--- src/rtl/planificador_wrr_pkg.sv ---
// Shared definitions for the weighted round-robin egress scheduler.
package planificador_wrr_pkg;

  typedef enum logic [1:0] {
    RESET  = 2'd0,
    INIT   = 2'd1,
    IDLE   = 2'd2,
    ACTIVO = 2'd3
  } estado_t;

  localparam int unsigned NUM_CLASES = 4;

  localparam int unsigned PESO0_DEF = 4;
  localparam int unsigned PESO1_DEF = 3;
  localparam int unsigned PESO2_DEF = 2;
  localparam int unsigned PESO3_DEF = 1;

  // A zero weight would starve its class forever, so it is promoted to one.
  function automatic logic [3:0] peso_efectivo(input int unsigned p);
    if (p == 0) return 4'd1;
    if (p > 15) return 4'd15;
    return p[3:0];
  endfunction

endpackage

--- src/rtl/planificador_wrr_selector_rr.sv ---
// Rotating-priority picker: first eligible class at or above ptr, wrapping.
module selector_rr
  import planificador_wrr_pkg::*;
(
  input  logic [NUM_CLASES-1:0] elegible,
  input  logic [1:0]            ptr,
  output logic [NUM_CLASES-1:0] grant,
  output logic                  valid
);

  always_comb begin
    grant = '0;
    valid = 1'b0;
    for (int unsigned k = 0; k < NUM_CLASES; k++) begin
      if (!valid && elegible[ptr + 2'(k)]) begin
        grant[ptr + 2'(k)] = 1'b1;
        valid              = 1'b1;
      end
    end
  end

endmodule

--- src/rtl/planificador_wrr.sv ---
// Weighted round-robin drain of four class FIFOs into one egress FIFO.
module planificador_wrr
  import planificador_wrr_pkg::*;
#(
  parameter int unsigned TAMANO_DATOS = 12,
  parameter int unsigned PESO0        = PESO0_DEF,
  parameter int unsigned PESO1        = PESO1_DEF,
  parameter int unsigned PESO2        = PESO2_DEF,
  parameter int unsigned PESO3        = PESO3_DEF
)(
  input  logic                    clk,
  input  logic                    reset,
  input  logic [3:0]              empty,
  input  logic [TAMANO_DATOS-1:0] data_in0,
  input  logic [TAMANO_DATOS-1:0] data_in1,
  input  logic [TAMANO_DATOS-1:0] data_in2,
  input  logic [TAMANO_DATOS-1:0] data_in3,
  input  logic                    almost_full_out,
  output logic [3:0]              pop,
  output logic                    push_out,
  output logic [TAMANO_DATOS-1:0] data_out,
  output logic [1:0]              clase_activa,
  output logic                    idle
);

  localparam logic [NUM_CLASES-1:0][3:0] PESOS = {
    peso_efectivo(PESO3), peso_efectivo(PESO2),
    peso_efectivo(PESO1), peso_efectivo(PESO0)
  };

  estado_t                       estado, estado_sig;
  logic [NUM_CLASES-1:0][3:0]    creditos;
  logic [1:0]                    ptr;
  logic [NUM_CLASES-1:0]         elegible, grant;
  logic                          valid, recarga, conceder;
  logic [1:0]                    ganador, sel_q;
  logic                          push_q;
  logic [TAMANO_DATOS-1:0]       dato_mux, dato_hold;

  always_comb begin
    elegible = '0;
    for (int unsigned i = 0; i < NUM_CLASES; i++)
      elegible[i] = !empty[i] && (creditos[i] != 4'd0);
  end

  // Reload only looks at non-empty classes, so idle classes never hold it back.
  assign recarga = ((estado == IDLE) || (estado == ACTIVO)) && !(&empty) && !(|elegible);

  selector_rr u_selector_rr (
    .elegible (elegible),
    .ptr      (ptr),
    .grant    (grant),
    .valid    (valid)
  );

  always_ff @(posedge clk or negedge reset) begin
    if (!reset) estado <= RESET;
    else        estado <= estado_sig;
  end

  always_comb begin
    estado_sig = estado;
    unique case (estado)
      RESET:  estado_sig = INIT;
      INIT:   estado_sig = IDLE;
      IDLE:   if ((|elegible) && !almost_full_out) estado_sig = ACTIVO;
      ACTIVO: if ((&empty) || almost_full_out) estado_sig = IDLE;
      default: estado_sig = RESET;
    endcase
  end

  always_comb begin
    idle     = (estado == IDLE);
    conceder = (estado == ACTIVO) && !almost_full_out && valid;
    pop      = conceder ? grant : '0;
    ganador  = '0;
    for (int unsigned i = 0; i < NUM_CLASES; i++)
      if (grant[i]) ganador = 2'(i);
  end

  always_ff @(posedge clk or negedge reset) begin
    if (!reset) begin
      creditos <= '0;
      ptr      <= '0;
    end else if ((estado == INIT) || recarga) begin
      creditos <= PESOS;
    end else if (conceder) begin
      if (creditos[ganador] != 4'd0) creditos[ganador] <= creditos[ganador] - 4'd1;
      ptr <= ganador + 2'd1;
    end
  end

  always_ff @(posedge clk or negedge reset) begin
    if (!reset) begin
      push_q    <= 1'b0;
      sel_q     <= '0;
      dato_hold <= '0;
    end else begin
      push_q <= conceder;
      if (conceder) sel_q <= ganador;
      if (push_q) dato_hold <= dato_mux;
    end
  end

  // Class FIFO read data lands the cycle after its pop, so the mux follows the registered select.
  always_comb begin
    dato_mux = data_in0;
    unique case (sel_q)
      2'd0: dato_mux = data_in0;
      2'd1: dato_mux = data_in1;
      2'd2: dato_mux = data_in2;
      2'd3: dato_mux = data_in3;
      default: dato_mux = data_in0;
    endcase
  end

  assign push_out     = push_q;
  assign data_out     = push_q ? dato_mux : dato_hold;
  assign clase_activa = sel_q;

endmodule
--- config.mk ---
export PLATFORM = ihp-sg13g2
export DESIGN_NAME = planificador_wrr
export DESIGN_NICKNAME = d
export VERILOG_FILES = /design/src/rtl/planificador_wrr_pkg.sv /design/src/rtl/planificador_wrr_selector_rr.sv /design/src/rtl/planificador_wrr.sv
export SDC_FILE = /design/constraint.sdc
export NUM_CORES = 1
export LEC_CHECK = 0
export ABC_AREA = 1
export BUFFER_PORTS_ARGS = -buffer_cell sg13g2_buf_2
export CELL_PAD_IN_SITES_DETAIL_PLACEMENT = 1
export CELL_PAD_IN_SITES_GLOBAL_PLACEMENT = 1
export CORE_ASPECT_RATIO = 0.5
export CORE_MARGIN = 20
export CORE_UTILIZATION = 35
export DETAILED_ROUTE_END_ITERATION = 12
export PLACE_DENSITY_LB_ADDON = 0.1
export SLEW_MARGIN = 20
export SYNTH_ARGS = -nofsm -noshare
export SYNTH_HDL_FRONTEND = slang
export SYNTH_HIERARCHICAL = 1
export SYNTH_SLANG_ARGS = --single-unit
--- constraint.sdc ---
create_clock -name clk -period 2.4 [get_ports clk]
set_input_delay 0.24 -clock clk [delete_from_list [all_inputs] [get_ports clk]]
set_output_delay 0.24 -clock clk [all_outputs]
set_load 0.005 [all_outputs]
### After elaboration in Yosys (flattened, before gate mapping)

Index checks and enable logic that the tools add are counted.

* register bits after elaboration: 35
* output and inout bits: 20
* word-level logic and storage cells: 121

* $add $sub $neg: 5
* $lt $le $gt $ge: 10
* equality and inequality tests: 8
* muxes and demuxes: 41
* bitwise logic cells: 4
* reductions and logical operators: 44

Operator list (number)
* 2-to-1 mux 16 bit: 3
* case mux 12 bit (4 select lines): 1
* 2-to-1 mux 4 bit: 7
* nonzero test 4 bit: 5
* logical AND 1 bit: 17
* bitwise mux 16 bit: 1
* less-than comparator 2 x 3 -> 1 bit (second input constant): 5
* 2-to-1 mux 1 bit: 13
* 2-to-1 mux 12 bit: 1
* OR 4 bit: 3
* greater-or-equal comparator 2 x 1 -> 1 bit (second input constant): 5
* logical NOT 1 bit: 10
* binary-select mux 1 bit (select 2 bit): 4
* binary-select mux 4 bit (select 2 bit): 1
* demux 1 bit (select 2 bit): 4
* demux 4 bit (select 2 bit): 1
* == test 2 bit (second input constant): 4
* 2-to-1 mux 2 bit: 4
* case mux 2 bit (4 select lines): 1
* AND reduction 2 bit: 3
* adder 2 x 1 -> 2 bit (second input constant): 2
* adder 2 bit (second input constant): 2
* == test 2 x 1 -> 1 bit (second input constant): 2
* logical NOT 2 bit: 2
* 7 further kinds: 11

### Depth between registers and ports, before layout

Gate-level depths: netlist of run 1.

* word-level depth: 25
* mapped depth: 26
* gate-level depth less buffers: 26

### Cells and area by module

Netlist of run 1, hierarchy kept.

By module, submodules not included
* planificador_wrr: times used 1, cells each 276, area each 3784.2 sq um
* selector_rr: times used 1, cells each 70, area each 631.4 sq um

### Worst setup path before layout of run 1

No wires, ideal clock.

* path kind: register to register
* start point: register creditos[9] (netlist name)
* end point: register creditos[2] (netlist name)
* arrival: 1839 ps
* data required time: 2282 ps
* path slack: 442 ps
* cell stages (with the launch flop): 26
* path buffers: 0
* period minus slack after synthesis: 1958 ps
* cell sequence: dfrbpq_1 > nor3_1 > nand2b_1 > nand2_1 > inv_1 > nand2_1 > nand2_2 > nand2_1 > nand2_2 > nor2_2 > nand2_2 > nor2b_2 > nand2_1 > nand2_1 > inv_4 > o21ai_1 > nand2_1 > nand2_1 > nand2_2 > nand2_2 > nor2b_2 > nand2_2 > nand3_1 > nand2_1 > nand2_1 > nand2_1

* word-level cells in the longest chain between the ends: 25
* elaborated cells between the ends (all ways): 51

RTL lines
* from (decl): line planificador_wrr.sv:32 `logic [NUM_CLASES-1:0][3:0] creditos;`
* from (signal assigned): line planificador_wrr.sv:83 `creditos <= '0;`
* from (signal assigned): line planificador_wrr.sv:86 `creditos <= PESOS;`
* nonzero test 4 bit *: line planificador_wrr.sv:43 `elegible[i] = !empty[i] && (creditos[i] != 4'd0);`
* logical AND 1 bit *: line planificador_wrr.sv:43
* via elegible[2]: line planificador_wrr.sv:34 `logic [NUM_CLASES-1:0] elegible, grant;`
* binary-select mux 1 bit (select 2 bit): line planificador_wrr_selector_rr.sv:15 `if (!valid && elegible[ptr + 2'(k)]) begin`
* 2-to-1 mux 1 bit (not written as such): line planificador_wrr_selector_rr.sv:15
* 2-to-1 mux 1 bit: line planificador_wrr_selector_rr.sv:15
* logical NOT 1 bit: line planificador_wrr_selector_rr.sv:15
* logical AND 1 bit: line planificador_wrr_selector_rr.sv:15
* [... 3 more ...]
* 2-to-1 mux 1 bit: line planificador_wrr_selector_rr.sv:15
* logical NOT 1 bit: line planificador_wrr_selector_rr.sv:15
* logical AND 1 bit: line planificador_wrr_selector_rr.sv:15
* 2-to-1 mux 4 bit *: line planificador_wrr_selector_rr.sv:15
* via grant[1]: line planificador_wrr.sv:34
* 2-to-1 mux 1 bit *: line planificador_wrr.sv:78 `if (grant[i]) ganador = 2'(i);`
* 2-to-1 mux 2 bit * (2 in series): line planificador_wrr.sv:78
* parallel branches: the longest is 8 deep, another holds subtractor 4 x 1 -> 4 bit

Mark *: on every way through the listed nets, which the timed path passes. The select of a mux whose other input is x is not followed.
A chain may end at the register's enable or synchronous reset.

### Final worst setup path of run 1

* start point: register creditos[10] (netlist name)
* end point: register creditos[4] (netlist name)

* elaborated cells between the ends (all ways): 51

RTL lines (line)
* nonzero test 4 bit *: planificador_wrr.sv:43
* logical AND 1 bit *: planificador_wrr.sv:43
* via elegible[2]: planificador_wrr.sv:34
* binary-select mux 1 bit (select 2 bit): planificador_wrr_selector_rr.sv:15
* 2-to-1 mux 1 bit (not written as such): planificador_wrr_selector_rr.sv:15
* 2-to-1 mux 1 bit: planificador_wrr_selector_rr.sv:15
* logical NOT 1 bit: planificador_wrr_selector_rr.sv:15
* logical AND 1 bit: planificador_wrr_selector_rr.sv:15
* [... 2 more ...]
* logical AND 1 bit: planificador_wrr_selector_rr.sv:15
* 2-to-1 mux 1 bit: planificador_wrr_selector_rr.sv:15
* logical NOT 1 bit: planificador_wrr_selector_rr.sv:15
* logical AND 1 bit: planificador_wrr_selector_rr.sv:15
* 2-to-1 mux 4 bit *: planificador_wrr_selector_rr.sv:15
* via grant[2]: planificador_wrr.sv:34
* 2-to-1 mux 2 bit * (2 in series): planificador_wrr.sv:78
* parallel branches: the longest is 8 deep, another holds subtractor 4 x 1 -> 4 bit

Marks and branches as above.

==> results.tsv, run 1 <==
stage	metric	value	unit
cts	path_clk_slew	0.03	ns
cts	clock_latency	0.17	ns
min_path	hold_path_depth	2	
sta	fmaxAchievable	435	MHz
cells_and_area	seqCellArea	1720	um^2
sta	skew	0.00318	ns
sta	setup_ws	0.101	ns
job	drv_cap	0	
grt	track_usage	6.68	%
critical_path	worstPathRequired	2.45	ns
sta	slew_viol_final	0	
logic_synthesis	synthSimpleGateAreaFrac	38.0	%
cts	cts_max_path_buffers	2	
placed_design	placed_cell_area	5160	um^2
logic_synthesis	ys_seq_area_share	38.8	%
logic_synthesis	synth_warnings	4	
cts	cts_max_level	3	
critical_path	rrSetupSlack	0.10	ns
critical_path	worstPathArrival	2.35	ns
cts	tritoncts	done	
logic_synthesis	synthMuxAreaShare	0	%
logic_synthesis	synth_comb_area_leader	simple AND/OR/NAND/NOR gates	
routing	dr.pass1.iters	4	
routing	drc_errors	0	
cts	clockRootBuffer	buf_8	
routing	viasPerCell	5.77	
cts	cts_hold_buf	0	
logic_synthesis	ys_ff_latch	35	
floorplanning	tap_cells	0	
grt	overflow	0	
floorplanning	core	12000	um^2
cells_and_area	num-fill-cells	906	
critical_path	worstSetupStartpointType	flip-flop	
min_path	worstHoldStart	dato_hold[1]	
logic_synthesis	ys_top_cells_by_area	dfrbpq_1, nand2_1, nor2_1	
min_path	hold-path-endpoint	dato_hold[1]	
grt	grt_pass1_wl	18200	um
critical_path	rr_startpoint	creditos[10]	
floorplanning	rows	20	
logic_synthesis	synth_largest_area_cell	dfrbpq_1	
placed_design	dp.final_hpwl	10100	um
grt	grt_pass1_vias	2860	
logic_synthesis	mappedNetlistNets	401	
grt	antenna_found_initial	0	
cells_and_area	area_growth	28.4	%
floorplanning	floorplan.initialDensity	36.9	%
floorplanning	pin_count	75	
cells_and_area	stdcell_area	5670	um^2
cts	cts_buffers	9	
sta	setup_violations	0	
sta	worst_slew_pin_slew	0.347	ns
cells_and_area	drive_above_1_share	30.2	%
critical_path	critPathKind	reg2reg	
sta	finalHoldViolCount	0	
routing	postRouteAntennaNets	0	
cells_and_area	num_antenna_cells	0	
critical_path	crit_path_max_fanout	7	
cells_and_area	final_nets	525	
floorplanning	dieArea	23700	um^2
placed_design	place.gp.congestion	0.565	
sta	period_minus_slack	2.30	ns
sta	drv_fanout	0	
cells_and_area	multi_input_area	2440	um^2
floorplanning	fp.dieW	199	um
sta	period_share	95.8	%
critical_path	rr_endpoint	creditos[4]	
run_status	status	complete, no violations	
routing	wl	12300	um
critical_path	critPathCaptureType	flip-flop	
placed_design	port_buffers	74	
logic_synthesis	synth_area	4420	um^2
logic_synthesis	synthCells	346	
cts	clock_sinks	35	
logic_synthesis	synthXorXnorAreaFrac	0.986	%
routing	avgRoutedWirePerCell	26.1	um
routing	vias	2727	
routing	drt_iter0_drc	176	
logic_synthesis	ys_types	27	
critical_path	r2r_cells	25	
grt	grt_max_degree	9	
logic_synthesis	synth_compound_area_share	14.7	%
floorplanning	die_height	119	um
logic_synthesis	synth_top_area_share	38.8	%
logic_synthesis	syn_avg_cell_area	12.8	um^2
sta	slew_headroom	86.2	%
placed_design	pre_cts_ws	-0.0196	ns
min_path	worst_hold_path_type	reg2reg	
[worst max path at each step]
stage / endpoint / slack, ns / from / cells past startpoint
after global routing: creditos[7] / -0.07 / creditos[10] / 25
final: creditos[4] / 0.10 / creditos[10] / 25
after floorplan: creditos[2] / 0.44 / creditos[9] / 25
after detailed placement: creditos[2] / -0.02 / creditos[10] / 23
after CTS: creditos[11] / 0.007 / creditos[9] / 24
after global placement: creditos[2] / 0.04 / creditos[9] / 24
[timing repair]
item / CTS / global route
resized for setup: 2 / 21
setup endpoints to repair: 7 / 16
cloned: 0 / 0
pin swaps: 0 / 15
setup buffers: 1 / 23
[logic make-up after synthesis]
logic type | count (synthesis)
compound gates | 61
xor+xnor | 3
buf+inv | 46
flops | 35
simple gates | 201
[metrics by stage]
| stage | util, % | TNS, ns | instances | hold slack, ns |
|---|---|---|---|---|
| floorplan | - | 0 | 346 | 0.275 |
| detailed placement | 43.1 | -0.0196 | 435 | 0.295 |
| finish | 47.4 | 0 | 473 | 0.298 |
| CTS | 45.3 | 0 | 450 | 0.302 |
| global route | 47.4 | -0.463 | 473 | 0.315 |
| global placement | 43.1 | 0 | 435 | 0.281 |
[synth_stat cells]
| master | count |
|---|---|
| a21oi_1 | 15 |
| dfrbpq_1 | 35 |
| nor2b_2 | 3 |
| a21oi_2 | 2 |
| inv_1 | 29 |
| inv_2 | 5 |
| nand2_1 | 84 |
| nand2b_1 | 10 |
| inv_4 | 2 |
| nand3b_1 | 1 |
| nor3_1 | 3 |
| nand2b_2 | 1 |
| a221oi_1 | 7 |
| xor2_1 | 3 |
| and2_1 | 6 |
| o21ai_1 | 15 |
| nand2_2 | 16 |
| buf_1 | 7 |
| buf_16 | 1 |
| nand3_1 | 25 |
| nor2_1 | 33 |
| a22oi_1 | 18 |
| nand4_1 | 6 |
| a21o_1 | 4 |
| buf_2 | 2 |
| nor2b_1 | 9 |
| nor2_2 | 4 |
[metal layers]
metal	up-vias	wire [um]	share of wire [%]	track usage (%)
Metal4	0	256	2.1	0.193
Metal5	-	0	0	0
Metal3	49	6310	51	12.3
Metal2	1256	5780	47	14.5
Metal1	1422	-	-	-
[cell type report]
cell class,count,share of cell area [%]
clock buffer,9,3.74
clock inverter,5,0.480
inverter,36,3.84
multi-input combinational,265,43.0
sequential,35,30.3
timing repair buffer,123,18.6
[state kept, by name, indices dropped and copies added, names as in the netlist]
| name | count |
|---|---|
| clase_activa | 2 |
| creditos | 16 |
| dato_hold | 12 |
| estado | 2 |
| ptr | 2 |
| push_out | 1 |
[cell usage in the layout (no fill, tap or decap), drive strengths merged]
cell type    n
nand2      100
a221oi       7
nand2b      11
and2         6
nand3       25
dfrbpq      35
inv         41
a21oi       17
nor2        37
a21o         4
nor2b       12
o21ai       15
buf        132
a22oi       18
nor3         3
xor2         3
nand4        6
nand3b       1
[critical path, cell delays in order, from the launching register on]
cell and delay [ns]:
dfrbpq_2 0.21, nor3_2 0.10, nand2b_1 0.13, nand2_2 0.06, inv_2 0.04, nand2_1 0.06
nand2_2 0.08, nand2_2 0.05, nand2_2 0.07, nor2_2 0.12, nand2_2 0.07, nor2b_2 0.08
nand2b_1 0.08, nand2_2 0.08, inv_2 0.04, a21oi_2 0.16, nand2_1 0.08, nand2_1 0.06
nand2_2 0.08, nand2_2 0.05, nor2b_2 0.04, nand2_2 0.07, buf_1 0.10, nand3_1 0.15
nand3_1 0.08, nand2_1 0.06
Power of run 1 is left out: the tool's default activity adds up to more than one toggle a clock period on the data nets, which glitch-free logic cannot reach.
==> run 2: changes to the inputs <==
Settings changed: ABC_AREA 1 to default.
==> run 2 against run 1 <==
Against the previous run:
- flip-flop and latch count unchanged
- wire length down 26%
- critical path depth decreased by 14
- setup slack better by 0.19 ns
- sequential share of layout area is 5.2 points higher
- final area shrank 15%
- clock skew about the same
- cell count shrank 34%
- synthesized area is 12% lower
- maximum frequency rose by 8.8%
- die area is 8.5% lower
- register-to-register slack better by 0.19 ns
- largest cell class unchanged
- highest routed layer unchanged
==> results.tsv, run 2 <==
stage	metric	value	unit	change
run_status	status	complete, no violations		
grt	grt_pass1_vias	2048		-28%
critical_path	critPathCaptureType	flip-flop		
critical_path	crit_chain	nor4_1, nor2_1, a21o_1, a21o_1, a21oi_2, nor2b_2, a22oi_1, a22oi_1, a21oi_2, mux2_1, or2_1		
routing	drc_errors	0		unchanged
placed_design	place.gp.congestion	0.560		-1.0%
grt	grt_pass1_wl	14000	um	-23%
sta	setup_tns	0	ns	unchanged
logic_synthesis	synth_area	3910	um^2	-12%
critical_path	crit_start	creditos[0]		
critical_path	worstSetupStartpointType	flip-flop		
sta	worst_slew_pin_slew	0.391	ns	+0.0444 ns
routing	wl	9190	um	-26%
routing	dr.pass1.iters	4		unchanged
critical_path	cp_slowest_cell	a22oi_1		
sta	period_minus_slack	2.11	ns	-0.186 ns
grt	overflow	0		unchanged
cts	cts_max_path_buffers	2		unchanged
logic_synthesis	synth_common_cells	dfrbpq_1, nand2_1, mux2_1		
cts	cts_buffers	9		unchanged
sta	slew_viol_final	0		unchanged
cts	path_clk_slew	0.03	ns	about the same
pwr	power-per-cell-area	569	nW/um^2	
sta	slew_headroom	84.4	%	-1.8 points
grt	track_usage	5.83	%	-0.85 points
critical_path	critPathKind	reg2reg		
cells_and_area	layout_common_cells	buf_2, dfrbpq_1, nand2_1		
logic_synthesis	dominantRegCellSynth	dfrbpq_1		
logic_synthesis	yosysMostFrequentCell	dfrbpq_1		
cells_and_area	largest_reg_flops	16		unchanged
floorplanning	die_height	115	um	-4.0%
grt	grt_max_degree	9		unchanged
cts	clock_latency	0.17	ns	about the same
grt	antenna_found_initial	0		unchanged
job	drv_cap	0		unchanged
cells_and_area	top_register	creditos		
logic_synthesis	synth_top_area_share	43.9	%	+5.1 points
sta	finalHoldViolCount	0		unchanged
pwr	peakVddDrop	0.00503	V	
cts	clock_sinks	35		unchanged
logic_synthesis	ys_types	33		+22%
sta	drv_fanout	0		unchanged
logic_synthesis	syn_avg_cell_area	18.1	um^2	+42%
critical_path	crit_path_max_fanout	7		unchanged
min_path	worst_hold_path_type	reg2reg		
floorplanning	pin_count	75		unchanged
sta	rsz0062_at_grt	false		
pwr	leakage	368	nW	
logic_synthesis	ys_top_cells_by_area	dfrbpq_1, mux4_1, mux2_1		
critical_path	rr_startpoint	creditos[0]		
critical_path	worstPathRequired	2.46	ns	about the same
sta	setup_violations	0		unchanged
logic_synthesis	ys_ff_latch	35		unchanged
cells_and_area	num_antenna_cells	0		unchanged
logic_synthesis	mappedNetlistNets	271		-32%
cells_and_area	final_nets	362		-31%
routing	drt_iter0_drc	56		-68%
cells_and_area	final_common_cell	buf_2		
cts	cts_max_level	3		unchanged
floorplanning	floorplan.initialDensity	36.6	%	-0.33 points
floorplanning	rows	19		-5.0%
routing	avgRoutedWirePerCell	29.6	um	+14%
routing	vias	1812		-34%
routing	postRouteAntennaNets	0		unchanged
cells_and_area	fin_util	45.2	%	-2.2 points
placed_design	port_buffers	74		unchanged
sta	period_share	88.0	%	-7.8 points
floorplanning	dieArea	21700	um^2	-8.5%
logic_synthesis	synth_warnings	4		unchanged
logic_synthesis	synthCells	216		-38%
cells_and_area	area_growth	23.6	%	
sta	fmaxAchievable	473	MHz	+8.8%
cells_and_area	drive_above_1_share	31.0	%	+0.74 points
logic_synthesis	ys_seq_area_share	43.9	%	+5.1 points
floorplanning	fp.dieW	189	um	-4.8%
cts	clockRootBuffer	buf_8		
critical_path	cpPeakStageDelay	0.26	ns	+0.05 ns
logic_synthesis	synth_largest_area_cell	dfrbpq_1		
cts	post_cts_resized	0		-2
floorplanning	tap_cells	0		unchanged
min_path	worstHoldStart	creditos[15]		
routing	viasPerCell	5.85		+1.4%
critical_path	worstPathArrival	2.17	ns	-0.18 ns
cts	tritoncts	done		
floorplanning	core	10700	um^2	-11%
cells_and_area	reg_top3	creditos: 16 flops, dato_hold: 12 flops		
sta	skew	0.00333	ns	+0.000154 ns
placed_design	dp.final_hpwl	7410	um	-26%
==> run 2: worst paths after layout <==
| check | end | slack, ns | depth (start not counted) |
|---|---|---|---|
| setup / recovery | creditos[2] | 0.29 | 11 |
| hold / removal | creditos[15] | 0.30 | 2 |
| setup reg to reg | creditos[2] | 0.29 | 11 |
| hold reg to reg | creditos[15] | 0.30 | 2 |
| max in group asynchronous | creditos[0] | 1.52 | 3 |
| min in group asynchronous | dato_hold[4] | 0.32 | 1 |
==> run 2: routing by layer <==
metal,GRT usage (%),part of all wire (%),up-vias,wire [um]
Metal1,-,-,990,-
Metal2,14.3,52,814,4760
Metal3,9.70,48,8,4390
Metal4,0,0.44,0,40
Metal5,0,0,-,0
==> run 2: final cells by class <==
cell class | count | area [um^2]
clock inverter | 5 | 27.2
timing repair buffer | 91 | 806
multi-input combinational | 154 | 1980
sequential | 35 | 1710
inverter | 16 | 88.9
clock buffer | 9 | 212
fill | 728 | 5860
==> run 2: cells by family (layout without fill, tap and decap cells) <==
group                     count (synthesis)  count (layout)  share of synthesized area (%)
AOI/OAI and AO/OA                        34              34                           9.19
buffers and inverters                    27             121                           5.39
and+or+nand+nor                          87              87                           20.3
DFF                                      35              35                           43.9
muxes                                    30              30                           20.1
xor gates and xnor gates                  3               3                           1.11
==> run 2: through the flow <==
stage | hold slack, ns | std cells | cell area, um^2 | power [W] | setup WS, ns
final | 0.300 | 310 | 4830 | 0.00275 | 0.287
after global routing | 0.305 | 310 | 4830 | 0.00292 | 0.0357
after CTS | 0.288 | 305 | 4790 | 0.00275 | 0.0833
after detailed placement | 0.297 | 291 | 4550 | 0.00229 | 0.103
after global placement | 0.301 | 291 | 4550 | 0.00228 | 0.101
after floorplan | 0.268 | 216 | 3910 | 0.00197 | 0.687
==> run 2: timing repair <==
item	CTS	global route
setup buffers	0	5
hold buffers	0	0
setup endpoints to repair	0	15
==> run 2: report_power, final <==
group / switching (W) / internal [W]
clock: 0.000171 / 0.000281
combinational: 0.000499 / 0.000573
sequential: 0.000123 / 0.00110
total: 0.000792 / 0.00195
==> run 2: critical path: cells and delay by family (launching register included) <==
kind	cells	cell delay, ns
AOI/OAI and AO/OA	6	0.97
and+or+nand+nor	4	0.67
DFF	1	0.20
muxes	1	0.16
(Power assumes the default switching activity.)
==> run 3: changes to the inputs <==
Clock period 2.4 ns to 2.45 ns, I/O delays scaled along.
==> run 3 against run 2 <==
Against the previous run:
- combinational power about the same
- non-clock buffer count decreased by 3
- critical path depth increased by 1
- cell count decreased by 0.97%
- utilization decreased by 0.29 points
- largest cell class unchanged
- largest power group unchanged
==> results.tsv, run 3 (synthesized netlist as in run 2, its figures left out) <==
stage	metric	value	unit	change
routing	drc_errors	0		unchanged
grt	grt_pass1_wl	14200	um	+1.8%
sta	slew_headroom	85.4	%	+1.0 points
cts	clock_latency	0.17	ns	about the same
routing	drt-metal2-wl	4680	um	-1.6%
pwr	clockPowerShare	16.5	%	about the same
cts	cts_hold_buf	0		unchanged
grt	track_usage	5.94	%	+0.11 points
pwr	power-per-cell-area	558	nW/um^2	-1.9%
sta	fmaxAchievable	462	MHz	-2.4%
pwr	leakage	367	nW	-0.39%
critical_path	critPathKind	reg2reg		
grt	grt_max_degree	9		unchanged
cells_and_area	top_register	creditos		
routing	avgRoutedWirePerCell	29.9	um	+1.1%
pwr	switching_share	28.9	%	+0.092 points
floorplanning	pin_count	75		unchanged
critical_path	worstPathRequired	2.50	ns	+0.04 ns
placed_design	place.gp.congestion	0.560		about the same
critical_path	cp_num_buf_inv	2		+2
placed_design	dp.final_hpwl	7430	um	+0.17%
routing	metal4_length	39	um	-2.5%
placed_design	placed_cell_area	4540	um^2	-0.16%
cells_and_area	drive_above_1_share	30.6	%	-0.35 points
cells_and_area	num-fill-cells	753		+3.4%
routing	postRouteAntennaNets	0		unchanged
pwr	peakVddDrop	0.00363	V	-28%
routing	wl	9190	um	about the same
pwr	power.switching	0.000775	W	-2.2%
cells_and_area	final_nets	359		-0.83%
sta	period_minus_slack	2.16	ns	+0.0513 ns
pwr	power_frac_comb	38.8	%	-0.2 points
cells_and_area	multi_input_area	1980	um^2	unchanged
critical_path	cpLargestDelayFamily	compound AO/OA/AOI/OAI gates		
cells_and_area	largest_reg_flops	16		unchanged
sta	skew	0.00289	ns	-0.000442 ns
job	drv_cap	0		unchanged
routing	viasPerCell	6.07		+3.8%
floorplanning	core	10700	um^2	unchanged
cells_and_area	layout.cells.non_filler	307		-0.97%
floorplanning	fp.dieW	189	um	unchanged
routing	vias	1863		+2.8%
cells_and_area	reg_top3	creditos: 16 flops, dato_hold: 12 flops		
sta	setup_violations	0		unchanged
floorplanning	die_height	115	um	unchanged
cts	clock_sinks	35		unchanged
cts	cts_max_path_buffers	2		unchanged
sta	worst_slew_pin_slew	0.365	ns	-0.0260 ns
routing	metal3_length	4470	um	+1.8%
floorplanning	tap_cells	0		unchanged
routing	dr.pass1.iters	4		unchanged
grt	antenna_found_initial	0		unchanged
cts	cts_max_level	3		unchanged
critical_path	cpPeakStageDelay	0.30	ns	+0.04 ns
cells_and_area	fin_util	44.9	%	-0.29 points
grt	overflow	0		unchanged
cells_and_area	area_growth	22.9	%	
critical_path	worstSetupStartpointType	flip-flop		
sta	rsz0062_at_grt	false		
placed_design	port_buffers	74		unchanged
pwr	sequentialPowerShare	44.7	%	+0.2 points
cts	cts_buffers	9		unchanged
pwr	intPower	0.00190	W	-2.6%
min_path	worst_hold_path_type	reg2reg		
critical_path	worstPathArrival	2.22	ns	+0.05 ns
routing	drt_iter0_drc	68		+21%
critical_path	crit_path_max_fanout	6		-1
cells_and_area	layout_common_cells	buf_2, dfrbpq_1, nand2_1		
cts	clockRootBuffer	buf_8		
floorplanning	floorplan.initialDensity	36.6	%	unchanged
sta	setup_tns	0	ns	unchanged
cells_and_area	seqCellArea	1710	um^2	unchanged
cells_and_area	stdcell_area	4800	um^2	-0.64%
sta	drv_fanout	0		unchanged
placed_design	dpl.cell_count	291		unchanged
cells_and_area	final_common_cell	buf_2		
critical_path	critPathCaptureType	flip-flop		
critical_path	crit_chain	nor4_1, nor2_1, inv_1, o21ai_1, a221oi_1, buf_1, nand2b_1, nand3_1, a22oi_1, a21oi_2, mux2_1, or2_1		
cts	tritoncts	done		
floorplanning	rows	19		unchanged
critical_path	cp_slowest_cell	a221oi_1		
floorplanning	dieArea	21700	um^2	unchanged
sta	finalHoldViolCount	0		unchanged
sta	slew_viol_final	0		unchanged
run_status	status	complete, no violations		
grt	grt_pass1_vias	2108		+2.9%
cts	path_clk_slew	0.03	ns	about the same
sta	period_share	88.3	%	+0.30 points
cells_and_area	num_antenna_cells	0		unchanged
-- run 3: worst paths after layout --
| kind | startpoint | end | slack, ns | cells after the start |
|---|---|---|---|---|
| setup / recovery | creditos[12] | creditos[2] | 0.29 | 12 |
| hold / removal | creditos[15] | creditos[15] | 0.31 | 2 |
| setup reg to reg | creditos[12] | creditos[2] | 0.29 | 12 |
| hold reg to reg | creditos[15] | creditos[15] | 0.31 | 2 |
| max in group asynchronous | reset | creditos[2] | 1.56 | 3 |
| min in group asynchronous | reset | dato_hold[4] | 0.33 | 1 |
-- run 3: tightest hold or removal path: stages (launching register included) --
cell and delay (ns):
dfrbpq_1 0.18, inv_1 0.05, nor3_1 0.04
-- run 3: layout make-up --
cell class / count / share of cell area (%)
sequential: 35 / 35.7
inverter: 16 / 1.85
clock buffer: 9 / 4.42
timing repair buffer: 88 / 16.1
clock inverter: 5 / 0.567
multi-input combinational: 154 / 41.3
-- run 3: power by group through the flow --
stage | logic (W) | clock network [W] | registers [W]
finish | 0.00104 | 0.000443 | 0.00120
global route | 0.00115 | 0.000477 | 0.00122
CTS | 0.00104 | 0.000455 | 0.00120
detailed placement | 0.00103 | 0 | 0.00121
global placement | 0.00103 | 0 | 0.00120
floorplan | 0.000783 | 0 | 0.00115
-- run 3: metrics by stage --
stage | setup slack (ns) | total power [W] | hold slack, ns
4_1_cts | 0.0884 | 0.00270 | 0.295
5_1_grt | 0.0409 | 0.00285 | 0.301
6_report | 0.286 | 0.00268 | 0.306
2_1_floorplan | 0.737 | 0.00193 | 0.268
3_5_place_dp | 0.110 | 0.00224 | 0.298
3_3_place_gp | 0.152 | 0.00223 | 0.300
-- run 3: timing repair --
action                                 in CTS  in global routing
endpoints found under the hold margin       0                  0
gates resized for setup                     0                  0
setup endpoints to repair                   0                  5
setup buffers                               0                  2
-- run 3: layer usage --
layer,track usage [%],part of all wire [%],up-vias
Metal1,-,-,980
Metal2,14.2,51,875
Metal3,10.2,49,8
Metal4,0,0.42,0
Metal5,0,0,-
